==> src/rtl/resize_controller.sv <==
// resize_controller: frame downscaler that consumes a raster of {r,g,b}
// pixels and writes every S-th pixel of every S-th line (S = 1, 2 or 4)
// into an output buffer. It writes addresses in raster order of the
// reduced image.
// Optional feature macro: RESIZE_HAVG_EN. When it is defined, each written
// pixel is the horizontal box average of S source pixels on the selected
// line. When it is undefined, the design does plain decimation.
module resize_controller #(
   parameter int IMG_W = 768,
   parameter int IMG_H = 512
) (
   input  logic        horizontal_clock,
   input  logic        horizontal_reset,
   input  logic        start,
   input  logic [1:0]  scale_sel,
   input  logic        horizontal_sync,
   input  logic [7:0]  r,
   input  logic [7:0]  g,
   input  logic [7:0]  b,
   output logic        wr_en,
   output logic [18:0] wr_addr,
   output logic [23:0] wr_data,
   output logic        busy,
   output logic        done,
   output logic        err
);

   localparam int CW = $clog2(IMG_W);
   localparam int RW = $clog2(IMG_H);
   localparam logic [CW-1:0] COL_LAST = CW'(IMG_W - 1);
   localparam logic [RW-1:0] ROW_LAST = RW'(IMG_H - 1);

   typedef enum logic [1:0] {
      IDLE,
      ARMED,
      ACTIVE,
      DONE
   } state_t;

   state_t        state_reg;
   state_t        state_next;

   logic [CW-1:0] col_reg;
   logic [RW-1:0] row_reg;
   // Low-bit mask for the latched scale: 00 -> S=1, 01 -> S=2, 11 -> S=4.
   logic [1:0]    mask_reg;
   // The write address is a running count, because writes come out in
   // output raster order.
   logic [18:0]   addr_cnt_reg;

   logic          wr_en_reg;
   logic [18:0]   wr_addr_reg;
   logic [23:0]   wr_data_reg;
   logic          err_reg;

   logic          accept;
   logic          reject;
   logic          consume;

   logic          row_sel;
   logic          col_grp_first;
   logic          pixel_write;
   logic [23:0]   pixel_data;

   // The pixel position inside its S x S tile comes from the two low
   // counter bits. IMG_W and IMG_H are multiples of 4, so these bits exist.
   assign row_sel       = (row_reg[1:0] & mask_reg) == 2'b00;
   assign col_grp_first = (col_reg[1:0] & mask_reg) == 2'b00;

`ifdef RESIZE_HAVG_EN
   logic [23:0] pixel_in;
   logic [1:0]  shift_amt;
   logic [23:0] avg_data;
   logic        col_grp_last;

   assign pixel_in     = {r, g, b};
   // log2(S) recovered from the mask.
   assign shift_amt    = {mask_reg[1], mask_reg[0] & ~mask_reg[1]};
   assign col_grp_last = (col_reg[1:0] & mask_reg) == mask_reg;

   genvar gi;
   generate
      for (gi = 0; gi < 3; gi++) begin : g_chan
         logic [9:0] sum_reg;
         logic [9:0] sum_next;

         // The first pixel of a group restarts the sum. The others add to it.
         assign sum_next = col_grp_first ? {2'b00, pixel_in[8*gi +: 8]}
                                         : sum_reg + {2'b00, pixel_in[8*gi +: 8]};
         assign avg_data[8*gi +: 8] = 8'(sum_next >> shift_amt);

         // Per-channel running sum, advanced only on consumed pixels of selected lines.
         always_ff @(posedge horizontal_clock) begin
            if (horizontal_reset) begin
               sum_reg <= '0;
            end else if (consume && row_sel) begin
               sum_reg <= sum_next;
            end
         end
      end
   endgenerate

   // The write is issued once the last pixel of a group has arrived.
   assign pixel_write = consume && row_sel && col_grp_last;
   assign pixel_data  = avg_data;
`else
   assign pixel_write = consume && row_sel && col_grp_first;
   assign pixel_data  = {r, g, b};
`endif

   // State register.
   always_ff @(posedge horizontal_clock) begin
      if (horizontal_reset) begin
         state_reg <= IDLE;
      end else begin
         state_reg <= state_next;
      end
   end

   // Next-state logic, plus decoding of start requests and pixel consumption.
   always_comb begin
      state_next = state_reg;
      accept     = 1'b0;
      reject     = 1'b0;
      consume    = 1'b0;
      case (state_reg)
         IDLE: begin
            if (start) begin
               if (scale_sel == 2'b11) begin
                  reject = 1'b1;
               end else begin
                  accept     = 1'b1;
                  state_next = ARMED;
               end
            end
         end
         ARMED, ACTIVE: begin
            if (horizontal_sync) begin
               consume    = 1'b1;
               state_next = ACTIVE;
               if (col_reg == COL_LAST && row_reg == ROW_LAST) begin
                  state_next = DONE;
               end
            end
         end
         DONE: begin
            state_next = IDLE;
         end
         default: begin
            state_next = IDLE;
         end
      endcase
   end

   // Raster counters, scale latch, and the one-cycle registered write port.
   always_ff @(posedge horizontal_clock) begin
      if (horizontal_reset) begin
         col_reg      <= '0;
         row_reg      <= '0;
         mask_reg     <= 2'b00;
         addr_cnt_reg <= '0;
         wr_en_reg    <= 1'b0;
         wr_addr_reg  <= '0;
         wr_data_reg  <= '0;
         err_reg      <= 1'b0;
      end else begin
         wr_en_reg <= pixel_write;
         err_reg   <= reject;
         if (accept) begin
            col_reg      <= '0;
            row_reg      <= '0;
            addr_cnt_reg <= '0;
            case (scale_sel)
               2'b01:   mask_reg <= 2'b01;
               2'b10:   mask_reg <= 2'b11;
               default: mask_reg <= 2'b00;
            endcase
         end
         if (consume) begin
            if (col_reg == COL_LAST) begin
               col_reg <= '0;
               row_reg <= row_reg + 1'b1;
            end else begin
               col_reg <= col_reg + 1'b1;
            end
         end
         if (pixel_write) begin
            wr_addr_reg  <= addr_cnt_reg;
            wr_data_reg  <= pixel_data;
            addr_cnt_reg <= addr_cnt_reg + 19'd1;
         end
      end
   end

   assign wr_en   = wr_en_reg;
   assign wr_addr = wr_addr_reg;
   assign wr_data = wr_data_reg;
   assign err     = err_reg;
   assign busy    = (state_reg == ARMED) || (state_reg == ACTIVE);
   assign done    = (state_reg == DONE);

endmodule
==> config.mk <==
export PLATFORM = asap7
export DESIGN_NAME = resize_controller
export DESIGN_NICKNAME = d
export VERILOG_FILES = /design/src/rtl/resize_controller.sv
export SDC_FILE = /design/constraint.sdc
export NUM_CORES = 1
export LEC_CHECK = 0
export BUFFER_PORTS_ARGS = -buffer_cell BUFx2_ASAP7_75t_R
export CORE_MARGIN = 1.2
export CORE_UTILIZATION = 40
export CORNER = WC
export CTS_CLUSTER_DIAMETER = 15
export DETAILED_ROUTE_END_ITERATION = 8
export PLACE_DENSITY_LB_ADDON = 0.1
export SETUP_SLACK_MARGIN = 30.0
export SYNTH_ARGS = -nofsm -noshare
export SYNTH_HDL_FRONTEND = slang
export SYNTH_SLANG_ARGS = --single-unit
==> constraint.sdc <==
# times in ps, capacitances in fF
create_clock -name horizontal_clock -period 1000 [get_ports horizontal_clock]
set_input_delay 150 -clock horizontal_clock [delete_from_list [all_inputs] [get_ports horizontal_clock]]
set_output_delay 150 -clock horizontal_clock [all_outputs]
set_load 2 [all_outputs]
==> qor.yml <==
outcome:
  run_status: "complete, no violations"
power_and_ir_drop:
  seq_power_share: 0.495
  clock_power_share: 0.308
  p_comb_frac: 0.197
  switchingPower_uw: 50.1
  leakagePower_uw: 0.887
  ir_drop_v: 0.000673
  intPower_uw: 138
  power-per-cell-area_nw_per_um2: 2680
  p_sw_frac: 0.265
timing:
  final.min_clock_period_ps: 592
  maxSlewViolCount: 0
  final-hold-violation-count: 0
  final_min_period_over_clock_period: 0.592
  max_freq_mhz: 1690
  rsz0062_at_grt: "false"
  slew-limit-headroom: 0.205
  final.setup_skew_ps: 7.47
  finalSetupViolations: 0
  fin_tns_setup_ps: 0
  timing_worst_slew_pin_value_ps: 254
  final.hold.worst_slack_ps: 88.7
floorplan:
  placeableCoreArea_sq_um: 162
  start_util: 0.407
  die_y_microns: 15.3
  die_w_microns: 15.3
  rows: 47
  fp.dieArea_sq_um: 233
  number_of_top_level_pins: 77
synth:
  synth_top_area_frac: 0.384
  yosysTopAreaCell: "DFFHQNx1_ASAP7_75t_R"
  synth_flop_cell: "DFFHQNx1_ASAP7_75t_R"
  synth_most_common_cell: "DFFHQNx1_ASAP7_75t_R"
  synth-seq-cells: 87
  synthArstFlopShare: 0
  post_synth_net_total: 579
  yosys_warnings: 1
  synth-seq-area-share: 0.384
  syn-cell-area_sq_um: 66.1
  post_synth_most_frequent_cells: "87 x DFFHQNx1_ASAP7_75t_R, 86 x INVx1_ASAP7_75t_R, 72 x BUFx2_ASAP7_75t_R"
  synth_cells: 549
  synth.top_cells.by_area: "DFFHQNx1_ASAP7_75t_R 38%, OA211x2_ASAP7_75t_R 10%, BUFx2_ASAP7_75t_R 7.9%"
  synth.avg_cell_area_sq_um: 0.120
  post_synth_num_cell_types: 31
clock_network:
  clock_sinks: 87
  cts_repair_resize_count: 0
  post_cts_setup_buffers: 0
  holdBufCountCts: 0
  ctsLongestPathBuffers: 2
  clk_pin_slew_ps: 40
  clkLatencyLatePin_ps: 95
  cts_tree: "built"
  cts_root_buffer: "BUFx4_ASAP7_75t_R"
  cts-buffers-inserted: 9
  cts_htree_levels: 3
placement:
  globalplace.congestion: 0.518
  port_buffers: 76
  dpl.hpwl_microns: 906
  placed_cells: 639
  place_area_sq_um: 68.4
setup_path:
  timing.critical_path.required_ps: 1088
  timing.critical_path.arrival_ps: 680
  crit_buf_inv: 1
  timing.critical_path.from_type: "flip-flop"
  timing.critical_path.max_delay_family: "simple AND/OR/NAND/NOR gates"
  slowest_delay_ps: 133
  crit_path_top_delay_cell: "OR4x1_ASAP7_75t_R"
  critical_path.cell_chain: "XNOR2x1, OR4x1, BUFx5, OR4x1, OA211x2"
  most_used_cell_along_the_critical_path: "OR4x1_ASAP7_75t_R"
  setup.worst_path.end_class: "flip-flop"
  timing.setup.critical_path_class: "reg -> reg"
  critPathMaxFanout: 50
detailed_routing:
  finalWirelength_microns: 1310
  drc_errors: 0
  wire_per_inst_microns: 2.00
  number_of_detailed_routing_iterations_run_before_antenna_repair: 3
  vias: 4543
  detail_route.iter0.violations: 119
  routed_via_density: 6.96
  antenna_violating_nets_post_route: 0
global_routing:
  vias_in_the_first_global_route: 4281
  grt.total_usage: 0.0690
  grt_max_degree: 53
  global_route.overflow_total: 0
  grt_first_pass_wirelength_microns: 2060
layout:
  fin_util: 0.434
  area_used_by_sequential_logic_in_the_layout_sq_um: 25.4
  largest_register_ff_count: 24
  area_growth_syn_to_layout_pct: 6.64
  final.fill_count: 876
  insertedDiodeCount: 0
  layoutNonFillerInstCount: 653
  multiInputGateArea_sq_um: 30.6
  final_layout_size_suffix_gt1_frac: 0.390
  final_nets: 586
  final_cell_area_sq_um: 70.5
run:
  max_cap_violations: 0
hold_path:
  type_of_the_worst_min_delay_path: "reg -> reg"
==> kinds of logic (layout without fill, tap and decap cells) <==
kind of cell / Yosys count / in the layout / share of synthesized area
AO/OA/AOI/OAI: 122 / 122 / 0.211
XOR/XNOR: 2 / 2 / 0.00507
buffers and inverters: 170 / 180 / 0.152
flip-flops: 87 / 87 / 0.384
AND/OR/NAND/NOR: 168 / 168 / 0.248
==> cell type report <==
class	count	share of cell area
repair buffers	79	0.0825
clock inverters	1	0.00103
multi-input cells	292	0.435
flip-flops and latches	87	0.360
clock buffers	13	0.0281
well taps	94	0.0389
inverters	87	0.0546
==> placed cells by master (no fill, tap or decap) <==
master	Yosys	final
AND4x1_ASAP7_75t_R	7	7
INVx1_ASAP7_75t_R	86	85
OA21x2_ASAP7_75t_R	18	18
AO21x1_ASAP7_75t_R	23	23
OR4x1_ASAP7_75t_R	16	16
DFFHQNx1_ASAP7_75t_R	87	87
OA31x2_ASAP7_75t_R	1	1
OR2x2_ASAP7_75t_R	28	28
AND5x1_ASAP7_75t_R	11	11
AOI21x1_ASAP7_75t_R	7	7
OR5x1_ASAP7_75t_R	8	8
INVx3_ASAP7_75t_R	1	2
BUFx24_ASAP7_75t_R	0	2
AND3x1_ASAP7_75t_R	13	13
BUFx3_ASAP7_75t_R	10	1
XNOR2x2_ASAP7_75t_R	1	1
AND2x2_ASAP7_75t_R	17	17
OR3x1_ASAP7_75t_R	22	22
XNOR2x1_ASAP7_75t_R	1	1
NOR3x1_ASAP7_75t_R	9	9
NAND2x1_ASAP7_75t_R	24	24
AOI22x1_ASAP7_75t_R	1	1
OA211x2_ASAP7_75t_R	57	57
BUFx5_ASAP7_75t_R	0	1
NAND3x1_ASAP7_75t_R	2	2
AOI211x1_ASAP7_75t_R	6	6
OAI21x1_ASAP7_75t_R	5	5
AO32x1_ASAP7_75t_R	2	2
AO221x1_ASAP7_75t_R	1	1
BUFx2_ASAP7_75t_R	72	78
BUFx4f_ASAP7_75t_R	1	1
NOR2x1_ASAP7_75t_R	11	11
OA221x2_ASAP7_75t_R	1	1
INVx2_ASAP7_75t_R	0	1
BUFx4_ASAP7_75t_R	0	9
==> power by group through the flow <==
stage	Combinational (uW)	Sequential (uW)	Clock (uW)
after floorplan	34.4	96.1	0
after global placement	37.5	97.0	0
after detailed placement	37.8	97.0	0
after CTS	38.0	93.5	59.4
after global routing	39.7	93.8	62.0
final	37.3	93.5	58.2
==> through the flow <==
stage | power (uW) | setup slack [ps]
floorplan | 130 | 500
global placement | 135 | 381
detailed placement | 135 | 369
CTS | 191 | 416
global route | 196 | 391
finish | 189 | 408
==> path summary, 6_finish.rpt <==
path	slack (ps)	to	from	depth (start not counted)
max reg2reg	408	addr_cnt_reg[7]$_SDFFE_PP0P_	state_reg[0]$_SDFFE_PP0P_	5
min reg2reg	89	addr_cnt_reg[10]$_SDFFE_PP0P_	addr_cnt_reg[10]$_SDFFE_PP0P_	1
max	408	addr_cnt_reg[7]$_SDFFE_PP0P_	state_reg[0]$_SDFFE_PP0P_	5
min	89	addr_cnt_reg[10]$_SDFFE_PP0P_	addr_cnt_reg[10]$_SDFFE_PP0P_	1
==> worst register-to-register path: stages (launching register included) <==
cell	delay, ps
DFFHQNx1_ASAP7_75t_R	123
XNOR2x1_ASAP7_75t_R	70
OR4x1_ASAP7_75t_R	134
BUFx5_ASAP7_75t_R	105
OR4x1_ASAP7_75t_R	97
OA211x2_ASAP7_75t_R	58
==> routing by layer <==
metal	wire length (microns)	track usage	up-vias
M7	0	0	-
M6	0	0	0
M5	59	0.0277	0
M4	84	0.0168	61
M3	602	0.131	200
M2	559	0.161	2448
M1	-	-	1834
No activity file was read; power rests on OpenSTA's default activity.
